$ cat config.mk
export PLATFORM = ihp-sg13g2
export DESIGN_NAME = inst_fetch
export DESIGN_NICKNAME = d
export VERILOG_FILES = /design/src/rtl/vp_pkg.sv /design/src/rtl/fetch_buffer.sv /design/src/rtl/inst_fetch.sv
export SDC_FILE = /design/constraint.sdc
export NUM_CORES = 1
export LEC_CHECK = 0
export ABC_CLOCK_PERIOD_IN_PS = 2800
export BUFFER_PORTS_ARGS = -buffer_cell sg13g2_buf_2
export CAP_MARGIN = 20
export CORE_MARGIN = 22
export CORE_UTILIZATION = 45
export DETAILED_ROUTE_END_ITERATION = 8
export GPL_TIMING_DRIVEN = 0
export PLACE_DENSITY = 0.71
export SYNTH_ARGS = -nofsm -noshare
export SYNTH_HDL_FRONTEND = slang
export SYNTH_SLANG_ARGS = --single-unit
$ cat constraint.sdc
create_clock -name clk -period 2.8 [get_ports clk]
set_clock_uncertainty 0.05 [all_clocks]
set_input_delay 0.14 -clock clk [delete_from_list [all_inputs] [get_ports clk]]
set_output_delay 0.14 -clock clk [all_outputs]
set_load 0.02 [all_outputs]
$ cat src/rtl/vp_pkg.sv
// rtl/vp_pkg.sv - shared widths, opcode field bounds and fetch state enum
package vp_pkg;

  localparam int INST_W = 23;
  localparam int PC_W   = 16;
  localparam int OP_HI  = 22;
  localparam int OP_LO  = 18;
  localparam int OP_W   = OP_HI - OP_LO + 1;

  localparam logic [OP_W-1:0] HALT_OPCODE_DEF = 5'b11111;

  typedef enum logic [1:0] {
    ST_IDLE = 2'd0,
    ST_REQ  = 2'd1,
    ST_WAIT = 2'd2,
    ST_HALT = 2'd3
  } fetch_state_t;

endpackage

$ cat src/rtl/fetch_buffer.sv
// rtl/fetch_buffer.sv - two-entry {inst,pc} FIFO with flush
module fetch_buffer
  import vp_pkg::*;
(
  input  logic              clk,
  input  logic              rst_n,
  input  logic              push,
  input  logic [INST_W-1:0] push_inst,
  input  logic [PC_W-1:0]   push_pc,
  input  logic              pop,
  input  logic              flush,
  output logic [1:0]        count,
  output logic [INST_W-1:0] head_inst,
  output logic [PC_W-1:0]   head_pc
);

  logic [INST_W-1:0] inst_mem [2];
  logic [PC_W-1:0]   pc_mem   [2];
  logic              wr_ptr;
  logic              rd_ptr;
  logic [1:0]        count_q;
  logic              do_pop;
  logic              do_push;

  // Guard against popping empty or overfilling; the fetch FSM never asks for either.
  assign do_pop  = pop && (count_q != 2'd0);
  assign do_push = push && ((count_q != 2'd2) || do_pop);

  // Storage, pointers and occupancy; flush discards everything and beats push/pop.
  always_ff @(posedge clk or negedge rst_n) begin
    if (!rst_n) begin
      inst_mem[0] <= '0;
      inst_mem[1] <= '0;
      pc_mem[0]   <= '0;
      pc_mem[1]   <= '0;
      wr_ptr      <= 1'b0;
      rd_ptr      <= 1'b0;
      count_q     <= 2'd0;
    end else if (flush) begin
      wr_ptr  <= 1'b0;
      rd_ptr  <= 1'b0;
      count_q <= 2'd0;
    end else begin
      if (do_push) begin
        inst_mem[wr_ptr] <= push_inst;
        pc_mem[wr_ptr]   <= push_pc;
        wr_ptr           <= ~wr_ptr;
      end
      if (do_pop) begin
        rd_ptr <= ~rd_ptr;
      end
      case ({do_push, do_pop})
        2'b10:   count_q <= count_q + 2'd1;
        2'b01:   count_q <= count_q - 2'd1;
        default: count_q <= count_q;
      endcase
    end
  end

  assign count     = count_q;
  assign head_inst = inst_mem[rd_ptr];
  assign head_pc   = pc_mem[rd_ptr];

endmodule

$ cat src/rtl/inst_fetch.sv
// rtl/inst_fetch.sv - instruction fetch FSM with redirect, halt and 2-deep decode buffer
module inst_fetch
  import vp_pkg::*;
#(
  parameter logic [PC_W-1:0] RESET_PC    = 16'h0000,
  parameter logic [OP_W-1:0] HALT_OPCODE = HALT_OPCODE_DEF
) (
  input  logic              clk,
  input  logic              rst_n,
  input  logic              start,
  output logic              imem_req,
  output logic [PC_W-1:0]   imem_addr,
  input  logic              imem_ack,
  input  logic [INST_W-1:0] imem_rdata,
  input  logic              redirect,
  input  logic [PC_W-1:0]   redirect_pc,
  output logic              out_valid,
  input  logic              out_ready,
  output logic [INST_W-1:0] inst,
  output logic [PC_W-1:0]   pc,
  output logic              halted
);

  fetch_state_t      state_q, state_d;
  logic [PC_W-1:0]   pc_q, pc_d;
  logic              drop_q, drop_d;
  logic [1:0]        count;
  logic              issue;
  logic              redirect_act;
  logic              buf_push;
  logic              buf_pop;

  // A request goes out only with buffer room and no stale response still in flight.
  assign issue        = (state_q == ST_REQ) && (count < 2'd2) && !drop_q;
  assign redirect_act = redirect && (state_q != ST_IDLE);
  assign buf_push     = (state_q == ST_WAIT) && imem_ack && !redirect_act;
  assign buf_pop      = out_valid && out_ready && !redirect_act;

  assign imem_req  = issue;
  assign imem_addr = issue ? pc_q : '0;
  assign out_valid = (count != 2'd0);
  assign halted    = (state_q == ST_HALT);

  // State, PC and drop-flag registers.
  always_ff @(posedge clk or negedge rst_n) begin
    if (!rst_n) begin
      state_q <= ST_IDLE;
      pc_q    <= RESET_PC;
      drop_q  <= 1'b0;
    end else begin
      state_q <= state_d;
      pc_q    <= pc_d;
      drop_q  <= drop_d;
    end
  end

  // Next state: redirect overrides everything; a response still in flight at
  // redirect time (issued this cycle, or awaited in WAIT) is marked for discard.
  always_comb begin
    state_d = state_q;
    pc_d    = pc_q;
    drop_d  = drop_q;
    if (redirect_act) begin
      pc_d    = redirect_pc;
      state_d = ST_REQ;
      drop_d  = issue
             || ((state_q == ST_WAIT) && !imem_ack)
             || (drop_q && !imem_ack);
    end else begin
      if (drop_q && imem_ack) begin
        drop_d = 1'b0;
      end
      case (state_q)
        ST_IDLE: begin
          if (redirect) begin
            pc_d = redirect_pc;
          end
          if (start) begin
            state_d = ST_REQ;
          end
        end
        ST_REQ: begin
          if (issue) begin
            state_d = ST_WAIT;
          end
        end
        ST_WAIT: begin
          if (imem_ack) begin
            pc_d    = pc_q + 16'd1;
            state_d = (imem_rdata[OP_HI:OP_LO] == HALT_OPCODE) ? ST_HALT : ST_REQ;
          end
        end
        ST_HALT: begin
          state_d = ST_HALT;
        end
        default: begin
          state_d = ST_IDLE;
        end
      endcase
    end
  end

  fetch_buffer u_buf (
    .clk       (clk),
    .rst_n     (rst_n),
    .push      (buf_push),
    .push_inst (imem_rdata),
    .push_pc   (pc_q),
    .pop       (buf_pop),
    .flush     (redirect_act),
    .count     (count),
    .head_inst (inst),
    .head_pc   (pc)
  );

endmodule

# After elaboration in Yosys (flattened, before gate mapping)
# Cells that the tools add are included.
dict set report op_classes {
  add_sub_neg 3
  n_lt_le_gt_ge 4
  eq_ne 11
  n_mux 31
  n_bitwise 5
  reduce_logical 30
}
# cell count
set op_table {}
lappend op_table {{16-bit two-way mux} 8}
lappend op_table {{23-bit two-way mux} 4}
lappend op_table {{46-bit bitwise mux} 1}
lappend op_table {{32-bit bitwise mux} 1}
lappend op_table {{16-bit one-hot mux with 2 select lines} 1}
lappend op_table {{23-bit demux with 1-bit select} 1}
lappend op_table {{16-bit by 1-bit adder with 16-bit output (second input constant)} 1}
lappend op_table {{16-bit demux with 1-bit select} 1}
lappend op_table {{1-bit logical AND} 13}
lappend op_table {{2-bit two-way mux} 6}
lappend op_table {{3-bit != test (second input constant)} 4}
lappend op_table {{2-bit nonzero test} 5}
lappend op_table {{2-bit one-hot mux with 4 select lines} 1}
lappend op_table {{2-bit == test (second input constant)} 3}
lappend op_table {{1-bit two-way mux} 6}
lappend op_table {{3-bit AND reduction} 2}
lappend op_table {{3-bit nonzero test} 2}
lappend op_table {{5-bit == test (second input constant)} 1}
lappend op_table {{2-bit by 1-bit == test with 1-bit output (second input constant)} 2}
lappend op_table {{2-bit greater-or-equal comparator (second input constant)} 2}
lappend op_table {{1-bit inverter with 2-bit output} 2}
lappend op_table {{2-bit one-hot mux with 2 select lines} 1}
lappend op_table {{1-bit zero test} 3}
lappend op_table {{1-bit logical OR} 3}
lappend op_table {{8 further kinds} 10}
dict set report word_totals {
  ff_bits 101
  input_bits 45
  wordCells 94
}

# Longest topological paths before layout
# Gate-level depths: netlist (run 1).
dict set report logic_depth {
  ltp_word 10
  depth_mapped 9
  ltp_nobuf 4
}

# Hierarchy
# Synthesis (run 1) repeated with hierarchy kept, for this count alone.
dict set report unflattened {
  cells_unflattened 394
  hier_area_um2 8863.3
}
# module n_inst cells_per_inst area_each_um2 seq_area_each_um2
set modules_own_cells {}
lappend modules_own_cells {fetch_buffer 1 234 6539.1 4017.1}
lappend modules_own_cells {inst_fetch 1 160 2324.2 930.8}

# Worst setup path after synthesis (run 1)
# Ideal clock, no wire load.
dict set report synth_path {
  kind {reg-to-reg}
  startpoint {reg state_q[0]}
  endpoint {reg u_buf.pc_mem[28] (netlist name)}
  arrival_ps 1078
  t_required_ps 2628
  slack_ps 1550
  stages_incl_launch_ff 8
  n_path_buf 3
  synth_period_minus_slack_ps 1250
  path_cell_list {dfrbpq_1 -> buf_8 -> nand3b_1 -> buf_4 -> nand2b_2 -> nor3_2 -> buf_8 -> mux2_1}
}
dict set report synth_via {
  elab_chain_len 8
}
# element line
set synth_lines {}
lappend synth_lines {{start, declared} inst_fetch.sv:24} ;# fetch_state_t state_q, state_d;
lappend synth_lines {{start signal, assigned} inst_fetch.sv:51} ;# state_q <= state_d;
lappend synth_lines {{2-bit nonzero test} inst_fetch.sv:35} ;# assign redirect_act = redirect && (state_q != ST_IDLE);
lappend synth_lines {{1-bit logical AND} inst_fetch.sv:35}
lappend synth_lines {{1-bit zero test} {inst_fetch.sv:36, inst_fetch.sv:37}}
lappend synth_lines {{1-bit logical AND} inst_fetch.sv:37} ;# assign buf_pop = out_valid && out_ready && !redirect_act;
lappend synth_lines {{1-bit logical AND} fetch_buffer.sv:26} ;# assign do_pop = pop && (count_q != 2'd0);
lappend synth_lines {{1-bit logical OR} fetch_buffer.sv:27} ;# assign do_push = push && ((count_q != 2'd2) || do_pop);
lappend synth_lines {{1-bit logical AND} fetch_buffer.sv:27}
lappend synth_lines {{2-bit AND reduction (no source line) *} n/a}
lappend synth_lines {{end signal, assigned by index} fetch_buffer.sv:46} ;# pc_mem[wr_ptr] <= push_pc;
lappend synth_lines {{end, declared} fetch_buffer.sv:18} ;# logic [PC_W-1:0] pc_mem [2];
# Mark *: on every way between the ends. The rest lies on a longest branch, timed or not.
# A chain may end at the register's enable or synchronous reset.

# Worst setup path after layout (run 1)
dict set report layout_path {
  startpoint {reg state_q[1]}
  endpoint {reg u_buf.pc_mem[8] (netlist name)}
}
# The elaborated chain is that of the path after synthesis.

==> flow_summary.json, run 1 <==
{
  "ys_ff_latch": 101,
  "setup_viol": 0,
  "tap_cells": 0,
  "finalMaxSlewViolations": 0,
  "die_w_um": 186.1,
  "dieArea_mm2": 0.03462,
  "hpwl_um": 13980,
  "synth.net_count": 460,
  "layout-drive-gt1-share_pct": 22.62,
  "crit_arrival_ns": 2.08,
  "p_leak_nw": 604.7,
  "p_seq_share_pct": 50.3,
  "placed_area_mm2": 0.01026,
  "chipHeight_um": 186.1,
  "clockBufferDepth": 2,
  "setup_tns_ns": 0,
  "register_area_mm2": 0.004948,
  "combPwrFrac_pct": 25.0,
  "viasPerCell": 5.969,
  "p_int_mw": 4.066,
  "synthCells": 415,
  "diodes": 0,
  "numPortBuffers": 100,
  "status": "finished, violations left",
  "cts.clk_slew.worst_paths_ns": 0.03,
  "drc": 0,
  "grt_usage_pct": 7.432,
  "drtIter0Drc": 218,
  "netlist_area_mm2": 0.009081,
  "drv_fanout": 1,
  "io-pin-count": 103,
  "synth_seq_area_share_pct": 54.49,
  "n_fill_cell": 988,
  "cp.required_ns": 2.93,
  "cts_max_level": 4,
  "path_max_fanout": 8,
  "cts_sinks": 101,
  "period_minus_slack_ns": 1.955,
  "critPathKind": "reg2reg",
  "tightest_slew_ns": 0.3257,
  "overflow": 0,
  "drtPass1Iterations": 4,
  "p_clk_share_pct": 24.7,
  "slew_headroom_pct": 87.01,
  "wl_per_cell_um": 30.22,
  "root_buffer": "buf_8",
  "grt_setup_unrepaired": "no",
  "vias": 3695,
  "fin_area_mm2": 0.01169,
  "drv_cap": 0,
  "yosys_warnings": 1,
  "finalHoldViolCount": 0,
  "p_total_mw": 5.275,
  "cp-end-kind": "flip-flop",
  "ir_worst_vdd_v": 0.002815,
  "syn_area_per_cell_um2": 21.88,
  "gp_congestion": 0.5593,
  "worst_setup_path_start_kind": "flip-flop",
  "grt_pass1_wl_um": 28710,
  "failed_checks": "fanout limit",
  "start_util_pct": 45.85,
  "grt_pass1_vias": 4191,
  "num_rows": 37,
  "nets": 655,
  "multi_input_area_mm2": 0.003560,
  "area_growth_pct": 28.77,
  "max_freq_mhz": 511.6,
  "cts_buffers": 17,
  "p_switching_mw": 1.209,
  "grt_max_degree": 17,
  "whs_ns": 0.01930,
  "clkLatencyLatePin_ns": 0.30,
  "synthDistinctLibCells": 31,
  "power.density_mw_per_mm2": 451.1,
  "ant_nets": 0,
  "core_mm2": 0.01980,
  "sw_frac_of_total_pct": 22.91,
  "final.period_utilization_pct": 69.81,
  "hold_path.class": "in2reg",
  "wl_um": 18710,
  "cts-resized-gates": 0,
  "cts_tree": "built",
  "post-cts-setup-buffers": 0,
  "antenna_found_initial": 0
}
[repair_timing]
action / 4_1_cts / 5_1_grt
setup endpoints to repair: 0 / 0
hold endpoints to repair: 58 / 0
hold buffers: 38 / 0
[layout make-up]
type | count | area share (%)
sequential | 101 | 42.31
timing repair buffer | 176 | 15.42
clock inverter | 11 | 0.5120
inverter | 11 | 0.5120
multi-input combinational | 262 | 30.44
clock buffer | 17 | 6.408
buffer | 41 | 4.391
[placed cells by master (no fill, tap or decap)]
master         instances
a21o_1                 2
a21oi_1               12
a221oi_1               5
a22oi_1                3
and2_1                14
and4_1                 2
buf_1                 59
buf_16                17
buf_2                106
buf_4                  5
buf_8                  9
dfrbpq_1             101
dlygate4sd3_1         38
inv_1                 22
mux2_1               121
nand2_1               19
nand2b_1               4
nand2b_2               1
nand3_1                3
nand3b_1               2
nand4_1                8
nor2_1                16
nor2_2                 1
nor2b_1                2
nor3_1                10
nor3_2                 1
nor4_1                 5
o21ai_1               17
or2_1                  4
or3_1                  1
xnor2_1                8
xor2_1                 1
[power by group through the flow]
stage | logic, mW | clock network, mW | registers [mW]
global route | 1.44 | 1.37 | 2.68
CTS | 1.34 | 1.32 | 2.65
detailed placement | 1.29 | 0 | 2.67
global placement | 1.26 | 0 | 2.66
floorplan | 0.839 | 0 | 2.63
finish | 1.32 | 1.30 | 2.65
[worst max-delay path, stage by stage (launching register included)]
cell,delay (ns)
dfrbpq_1,0.19
buf_8,0.08
buf_1,0.14
nand3b_1,0.12
buf_4,0.11
nor2_2,0.13
nand3_1,0.12
buf_4,0.11
buf_8,0.08
buf_1,0.21
buf_16,0.14
buf_1,0.19
mux2_1,0.18
[flip-flops by register name, summed over array words and instances (netlist names)]
signal	flops
u_buf.inst_mem	46
u_buf.pc_mem	32
pc_q	16
state_q	2
u_buf.count	2
drop_q	1
u_buf.rd_ptr	1
u_buf.wr_ptr	1
[metal layers]
layer   routed length [um]  part of all wire [%]  track usage [%]  vias up
Metal5                   0                     0                0        -
Metal4                 158                  0.84                0        0
Metal3                9051                    48            12.56       27
Metal2                9498                    51            17.74     1735
Metal1                   -                     -                -     1933
[path summary, 6_finish.rpt]
path / slack (ns) / depth (start not counted) / from / end
max in group asynchronous: 1.98 / 4 / rst_n / u_buf.pc_mem[24]
setup reg to reg: 0.85 / 12 / state_q[1] / u_buf.pc_mem[8]
hold reg to reg: 0.26 / 2 / drop_q / drop_q
setup / recovery: 0.85 / 12 / state_q[1] / u_buf.pc_mem[8]
hold / removal: 0.02 / 2 / imem_rdata[22] / u_buf.inst_mem[45]
min in group asynchronous: 0.14 / 2 / rst_n / pc_q[7]
[stage by stage]
stage,util (%),std cells,setup WS [ns]
floorplan,-,415,1.550
global placement,50.44,515,1.124
detailed placement,51.83,553,0.8289
CTS,59.05,619,0.8113
global route,59.05,619,0.6963
finish,59.05,619,0.8454
[kinds of logic (layout without fill, tap and decap cells)]
family | Yosys count | after routing | synth area share, %
flip-flops | 101 | 101 | 54.49
multiplexers | 121 | 121 | 24.18
AND/OR/NAND/NOR | 93 | 93 | 9.251
XOR/XNOR | 9 | 9 | 1.439
AO/OA/AOI/OAI | 39 | 39 | 4.334
buffers and inverters | 52 | 256 | 6.314
[synth_stat cells]
cell type	n	area share [%]
or3_1	1	0.14
nor4_1	5	0.60
nand2b_2	1	0.16
a21o_1	2	0.28
and4_1	2	0.32
a22oi_1	3	0.36
inv_1	11	0.66
or2_1	4	0.40
a221oi_1	5	0.80
nand2b_1	4	0.40
nor3_1	10	1.0
dfrbpq_1	101	54
nor2b_1	2	0.20
a21oi_1	12	1.2
xnor2_1	8	1.3
nand3b_1	2	0.28
buf_2	6	0.60
buf_16	1	0.50
nand2_1	19	1.5
nor2_1	16	1.3
mux2_1	121	24
o21ai_1	17	1.7
nand3_1	3	0.30
buf_8	8	2.1
xor2_1	1	0.16
nor2_2	1	0.12
buf_1	21	1.7
nor3_2	1	0.18
and2_1	14	1.4
nand4_1	8	0.96
buf_4	5	0.80
No activity file was read; power rests on OpenSTA's default activity.
==> run 2, diff against run 1 <==
--- a/config.mk
+++ b/config.mk
@@ -5,14 +5,15 @@
 export SDC_FILE = /design/constraint.sdc
 export NUM_CORES = 1
 export LEC_CHECK = 0
-export ABC_CLOCK_PERIOD_IN_PS = 2800
+export ABC_AREA = 1
+export ABC_CLOCK_PERIOD_IN_PS = 1650
 export BUFFER_PORTS_ARGS = -buffer_cell sg13g2_buf_2
 export CAP_MARGIN = 20
 export CORE_MARGIN = 22
 export CORE_UTILIZATION = 45
 export DETAILED_ROUTE_END_ITERATION = 8
 export GPL_TIMING_DRIVEN = 0
-export PLACE_DENSITY = 0.71
+export PLACE_DENSITY = 0.74
 export SYNTH_ARGS = -nofsm -noshare
 export SYNTH_HDL_FRONTEND = slang
 export SYNTH_SLANG_ARGS = --single-unit
==> constraint.sdc (replaced) <==
create_clock -name clk -period 1.65 [get_ports clk]
set_clock_uncertainty 0.05 [all_clocks]
set_input_delay 0.0825 -clock clk [delete_from_list [all_inputs] [get_ports clk]]
set_output_delay 0.0825 -clock clk [all_outputs]
set_load 0.02 [all_outputs]
==> run 2 against run 1 <==
The flow still finishes with violations (fanout limit). Flip-flop and latch count unchanged. Worst setup slack lost 0.75 ns. Worst hold slack improved by 0.0095 ns. Critical path depth shrank 2. Combinational power rose by 110%. Area after synthesis shrank 2.7%. Global-route usage rose by 0.86 points. Non-clock buffer count is 8 higher. Register-to-register slack worse by 0.75 ns. Synthesized cell count increased by 33%. Largest power group unchanged.
==> flow_summary.json, run 2 <==
{
  "status": "finished, violations left",
  "failed_checks": "fanout limit",
  "metal3_length_um": 9277,
  "cts.clk_slew.worst_paths_ns": 0.03,
  "syn_area_per_cell_um2": 15.98,
  "finalHoldViolCount": 0,
  "chipHeight_um": 184.1,
  "numPortBuffers": 101,
  "fin_area_mm2": 0.01163,
  "synth_commonest_cells": "101 x dfrbpq_1, 100 x o21ai_1, 99 x nand2_1",
  "final.period_utilization_pct": 94.39,
  "wl_um": 20840,
  "ir_worst_vdd_v": 0.009851,
  "ant_nets": 0,
  "wl_per_cell_um": 26.89,
  "synthCells": 553,
  "synthDistinctLibCells": 27,
  "grt_usage_pct": 8.287,
  "setup_viol": 0,
  "largest_register_ffs": 46,
  "yosys_warnings": 1,
  "tightest_slew_ns": 0.4122,
  "synth_seq_area_share_pct": 56.00,
  "grt_pass1_vias": 4695,
  "drtPass1Iterations": 5,
  "ys.flop_type": "dfrbpq_1",
  "p_leak_nw": 547.4,
  "wl_metal4_um": 616,
  "drtIter0Drc": 295,
  "period_minus_slack_ns": 1.557,
  "layout_common_cells": "116 x buf_2, 100 x o21ai_1, 99 x dfrbpq_1",
  "regMostFlops": "u_buf.inst_mem",
  "cts_buffers": 17,
  "cts_max_level": 4,
  "power.density_mw_per_mm2": 815.5,
  "layout-drive-gt1-share_pct": 20.52,
  "pre_cts_ws_ns": -0.6133,
  "ys_top_cells_by_area": "dfrbpq_1 56%, o21ai_1 10%, nand2_1 8.1%",
  "max_freq_mhz": 642.1,
  "reg.largest.list": "u_buf.inst_mem (46), u_buf.pc_mem (32), pc_q (16)",
  "yosysMostFrequentCell": "dfrbpq_1",
  "cts_tree": "built",
  "viasPerCell": 5.839,
  "cp.required_ns": 1.77,
  "final_common_cell": "buf_2",
  "worst_setup_path_start_kind": "flip-flop",
  "fin_cells": 775,
  "wl_metal2_um": 10920,
  "slew_headroom_pct": 83.56,
  "synth.net_count": 598,
  "drv_cap": 0,
  "drc": 0,
  "overflow": 0,
  "tap_cells": 0,
  "clkLatencyLatePin_ns": 0.29,
  "cp-end-kind": "flip-flop",
  "netlist_area_mm2": 0.008836,
  "placed_area_mm2": 0.01007,
  "core_mm2": 0.01901,
  "area_growth_pct": 31.66,
  "start_util_pct": 46.49,
  "dieArea_mm2": 0.03390,
  "grt_setup_unrepaired": "yes",
  "finalMaxSlewViolations": 0,
  "critPathKind": "reg2reg",
  "vias": 4525,
  "path_max_fanout": 8,
  "antenna_found_initial": 0,
  "synth_top_cell_by_area": "dfrbpq_1",
  "hpwl_um": 15850,
  "nets": 811,
  "grt_max_degree": 17,
  "die_w_um": 184.1,
  "place_inst": 698,
  "hold_path.class": "in2reg",
  "root_buffer": "buf_8",
  "layout_setup_ws_ns": 0.09262,
  "crit_arrival_ns": 1.68,
  "diodes": 0,
  "ys_ff_latch": 101,
  "num_rows": 36,
  "p_total_mw": 9.487,
  "synth_top_area_share_pct": 56.00,
  "io-pin-count": 103,
  "gp_congestion": 0.5251,
  "grt_pass1_wl_um": 31820,
  "clockBufferDepth": 2,
  "drv_fanout": 1,
  "cts_sinks": 101,
  "route.top_layer_used": "Metal5"
}
[run 2: changes by cell type after synthesis, moves of 7 or more]
| cell | delta |
|---|---|
| and2_1 | -13 |
| buf_8 | -7 |
| nor2_1 | +32 |
| mux2_1 | -98 |
| inv_1 | +62 |
| a21oi_1 | +13 |
| o21ai_1 | +83 |
| nand2_1 | +80 |
[run 2: worst max-delay path, stage by stage, from the launching register on]
cell and delay, ns:
dfrbpq_1 0.22, inv_2 0.09, nand3_1 0.12, nor2_2 0.11
nand2_2 0.09, nor2b_1 0.07, buf_4 0.12, buf_4 0.14
buf_2 0.12, buf_4 0.14, mux2_1 0.18
[run 2: worst paths after layout]
kind	startpoint	endpoint	slack [ns]	cells past startpoint
worst max-delay path	state_q[0]	u_buf.inst_mem[11]	0.09	10
worst min-delay path	redirect_pc[15]	pc_q[15]	0.03	4
worst max register to register	state_q[0]	u_buf.inst_mem[11]	0.09	10
worst min register to register	u_buf.pc_mem[13]	u_buf.pc_mem[13]	0.25	2
max in group asynchronous	rst_n	u_buf.inst_mem[27]	0.83	4
min in group asynchronous	rst_n	u_buf.wr_ptr	0.30	3
[run 2: report_power, final]
group / internal [mW] / total, mW / switching (mW)
logic: 1.07 / 2.83 / 1.76
registers: 4.28 / 4.46 / 0.186
clock network: 1.47 / 2.20 / 0.727
[run 2: metrics by stage]
step / TNS [ns] / util, % / hold slack, ns
after floorplan: 0 / - / 0.1134
after global placement: -8.060 / 51.31 / 0.2048
after detailed placement: -27.74 / 52.99 / 0.2056
after CTS: 0 / 60.64 / 0.006645
after global routing: -0.07060 / 61.21 / 0.01846
final: 0 / 61.21 / 0.02875
[run 2: layout make-up]
| type | count | area [um2] |
|---|---|---|
| inverter | 76 | 424.6 |
| sequential | 101 | 4952 |
| multi-input combinational | 345 | 3213 |
| clock buffer | 17 | 749.3 |
| buffer | 31 | 283.0 |
| clock inverter | 11 | 59.88 |
| timing repair buffer | 194 | 1952 |
| fill | 968 | 7374 |
[run 2: what timing repair did]
item | CTS | global route
gates resized for setup | 11 | 13
hold endpoints to repair | 59 | 0
endpoints found under the setup margin | 86 | 60
hold buffers | 35 | 0
setup buffers | 5 | 9
pin swaps | 4 | 9
[run 2: cell families (layout without fill, tap and decap cells)]
logic type	Yosys count	in the layout	share of synthesized area, %
compound gates	139	139	14.87
xor+xnor	5	5	0.8214
flops	101	101	56.00
simple gates	178	178	15.71
mux	23	23	4.723
buf+inv	107	329	7.885
[run 2: metal layers]
| metal | GRT usage [%] | vias to the layer above |
|---|---|---|
| Metal1 | - | 2316 |
| Metal2 | 20.56 | 2096 |
| Metal3 | 13.33 | 111 |
| Metal4 | 0.09341 | 2 |
| Metal5 | 0 | - |
==> run 3, diff against run 2 <==
--- a/config.mk
+++ b/config.mk
@@ -16,4 +16,6 @@
 export PLACE_DENSITY = 0.74
 export SYNTH_ARGS = -nofsm -noshare
 export SYNTH_HDL_FRONTEND = slang
+export SYNTH_HIERARCHICAL = 1
 export SYNTH_SLANG_ARGS = --single-unit
+export TNS_END_PERCENT = 1
==> run 3 against run 2 <==
The flow still finishes with violations (fanout limit). Worst setup slack got worse by 0.089 ns. Non-clock buffer count rose by 18. Register-to-register slack got worse by 0.04 ns. Sequential share of layout area fell by 1.6 points. Die area rose by 2.2%. Total power fell by 6.5%. Utilization fell by 0.052 points. Flip-flop and latch count did not move. Highest routed layer unchanged.
==> flow_summary.json, run 3 <==
{
  "critPathKind": "in2reg",
  "netlist_area_mm2": 0.009094,
  "yosys.area_share.simple_pct": 14.69,
  "wl_per_cell_um": 26.11,
  "place_inst": 687,
  "synth_xor_area_share_pct": 0.4789,
  "p_switching_mw": 2.243,
  "synth_comb_area_leader": "simple AND/OR/NAND/NOR gates",
  "grt_pass1_wl_um": 31560,
  "p_seq_share_pct": 49.3,
  "final_common_cell": "buf_2",
  "holdPathEnd": "pc_q[5]",
  "num_rows": 37,
  "fin_cells": 786,
  "fin_area_mm2": 0.01211,
  "drv_cap": 0,
  "viasPerCell": 5.866,
  "ys_ff_latch": 101,
  "cts_buffers": 17,
  "io-pin-count": 103,
  "ant_nets": 0,
  "synth_top_cell_by_area": "dfrbpq_1",
  "synth_seq_area_share_pct": 54.41,
  "wl_um": 20520,
  "power.density_mw_per_mm2": 732.7,
  "regMostFlops": "u_buf/inst_mem",
  "drtIter0Drc": 241,
  "yosys_warnings": 4,
  "worst_setup_path_start_kind": "primary input",
  "sw_frac_of_total_pct": 25.28,
  "grt_setup_unrepaired": "yes",
  "finalHoldViolCount": 0,
  "rrSetupSlack_ns": 0.05,
  "path_max_fanout": 7,
  "vias": 4611,
  "tap_cells": 0,
  "ir_worst_vdd_v": 0.007232,
  "hold_start": "redirect_pc[5]",
  "diodes": 0,
  "overflow": 0,
  "clkLatencyLatePin_ns": 0.29,
  "area_growth_pct": 33.18,
  "pre_cts_ws_ns": -0.8386,
  "synth_compound_area_share_pct": 13.27,
  "combPwrFrac_pct": 26.0,
  "layout_setup_ws_ns": 0.004001,
  "setup_viol": 0,
  "p_leak_nw": 574.5,
  "grt_max_degree": 17,
  "finalMaxSlewViolations": 0,
  "cp.required_ns": 1.78,
  "layout_common_cells": "133 x buf_2, 103 x o21ai_1, 102 x nand2_1",
  "largest_register_ffs": 46,
  "cts.clk_slew.worst_paths_ns": 0.03,
  "p_clk_share_pct": 24.7,
  "clockBufferDepth": 2,
  "synth_top_area_share_pct": 54.41,
  "drc": 0,
  "hpwl_um": 15340,
  "ys.flop_type": "dfrbpq_1",
  "status": "finished, violations left",
  "p_total_mw": 8.873,
  "max_freq_mhz": 607.5,
  "tightest_slew_ns": 0.3049,
  "die_w_um": 186.2,
  "drtPass1Iterations": 4,
  "slew_headroom_pct": 87.84,
  "placed_area_mm2": 0.01033,
  "r2r-start": "pc_q[0]",
  "reg.largest.list": "u_buf/inst_mem (46), u_buf/pc_mem (32), pc_q (16)",
  "start_util_pct": 45.92,
  "layout-drive-gt1-share_pct": 24.17,
  "cts_max_level": 4,
  "root_buffer": "buf_8",
  "grt_usage_pct": 8.047,
  "syn_area_per_cell_um2": 16.78,
  "crit_arrival_ns": 1.77,
  "antenna_found_initial": 0,
  "gp_congestion": 0.5580,
  "synthCells": 542,
  "cts_sinks": 101,
  "final.period_utilization_pct": 99.76,
  "reg2reg_to": "pc_q[14]",
  "cp-startpoint": "imem_ack",
  "synth_commonest_cells": "103 x o21ai_1, 102 x nand2_1, 101 x dfrbpq_1",
  "drv_fanout": 1,
  "p_int_mw": 6.630,
  "hold_path.class": "in2reg",
  "chipHeight_um": 186.2,
  "worstHoldPathCells": 4,
  "whs_ns": 0.02343,
  "period_minus_slack_ns": 1.646,
  "reg2reg_depth": 10,
  "numPortBuffers": 101,
  "cts_tree": "built",
  "yosysMostFrequentCell": "o21ai_1",
  "synthMuxAreaShare_pct": 7.781,
  "core_mm2": 0.01980,
  "ys_top_cells_by_area": "dfrbpq_1 54%, o21ai_1 10%, nand2_1 8.1%",
  "cp-end-kind": "flip-flop",
  "failed_checks": "fanout limit",
  "nets": 822,
  "synthDistinctLibCells": 27,
  "dieArea_mm2": 0.03465,
  "synth.net_count": 587,
  "grt_pass1_vias": 4780
}
==> run 3: cell types whose count changed after synthesis, sizes merged, moves of 2 or more <==
cell and change:
buf -4, mux2 +16, o21ai +3, nor3 +2, nand2 +4, nand4 +2
nor2 -18, nand2b +2, a21oi -13
==> run 3: worst max-delay path by stage <==
| stage | cells past startpoint | slack (ns) | endpoint |
|---|---|---|---|
| detailed placement | 16 | -0.84 | u_buf/pc_mem[29] |
| finish | 9 | 0.004 | pc_q[6] |
| global placement | 11 | -0.33 | u_buf/pc_mem[13] |
| CTS | 9 | -0.03 | pc_q[14] |
| global route | 9 | -0.06 | pc_q[6] |
| floorplan | 11 | 0.11 | u_buf/pc_mem[9] |
==> run 3: final cells by class <==
cell class | count | area, um2
multi-input cells | 337 | 3324
flip-flops and latches | 101 | 4955
clock buffers | 17 | 749.3
repair buffers | 216 | 2161
plain buffers | 27 | 426.4
fillers | 1013 | 7693
clock inverters | 11 | 59.88
inverters | 77 | 435.5
==> run 3: cells by family (layout without fill, tap and decap cells) <==
| family | Yosys count | count (layout) |
|---|---|---|
| and+or+nand+nor | 167 | 167 |
| xor gates and xnor gates | 3 | 3 |
| AOI/OAI and AO/OA | 128 | 128 |
| muxes | 39 | 39 |
| DFF | 101 | 101 |
| buffers and inverters | 104 | 348 |
==> run 3: per-stage QoR <==
stage	TNS, ns	utilization (%)
global placement	-23.84	50.55
CTS	-0.06827	60.31
finish	0	61.15
floorplan	0	-
detailed placement	-45.39	52.16
global route	-0.6366	61.15
==> run 3: repair_timing <==
action                                  CTS  global route
resized for setup                        21            25
pin swaps                                 5            12
setup buffers                            22            19
hold endpoints to repair                 58             0
hold buffers                             35             0
endpoints found under the setup margin   96            80
==> run 3: power by group through the flow <==
| stage | registers [mW] | logic (mW) | clock network, mW |
|---|---|---|---|
| floorplan | 4.33 | 1.30 | 0 |
| global placement | 4.38 | 2.05 | 0 |
| global route | 4.41 | 2.53 | 2.30 |
| detailed placement | 4.40 | 2.14 | 0 |
| finish | 4.37 | 2.31 | 2.19 |
| CTS | 4.37 | 2.27 | 2.22 |
==> run 3: worst max-delay path: stages <==
cell	delay, ns
dlygate4sd3_1	0.35
buf_2	0.10
inv_1	0.06
nor3_1	0.25
nor2_2	0.17
inv_1	0.17
a21oi_1	0.10
a221oi_1	0.09
dlygate4sd3_1	0.40
==> run 3: metal layers <==
metal	part of all wire (%)	vias up	GRT usage, %	routed length, um
Metal4	2.0	2	0	418
Metal2	53	2165	20.64	10920
Metal5	0.0049	-	0	1
Metal1	-	2340	-	-
Metal3	45	104	12.50	9182
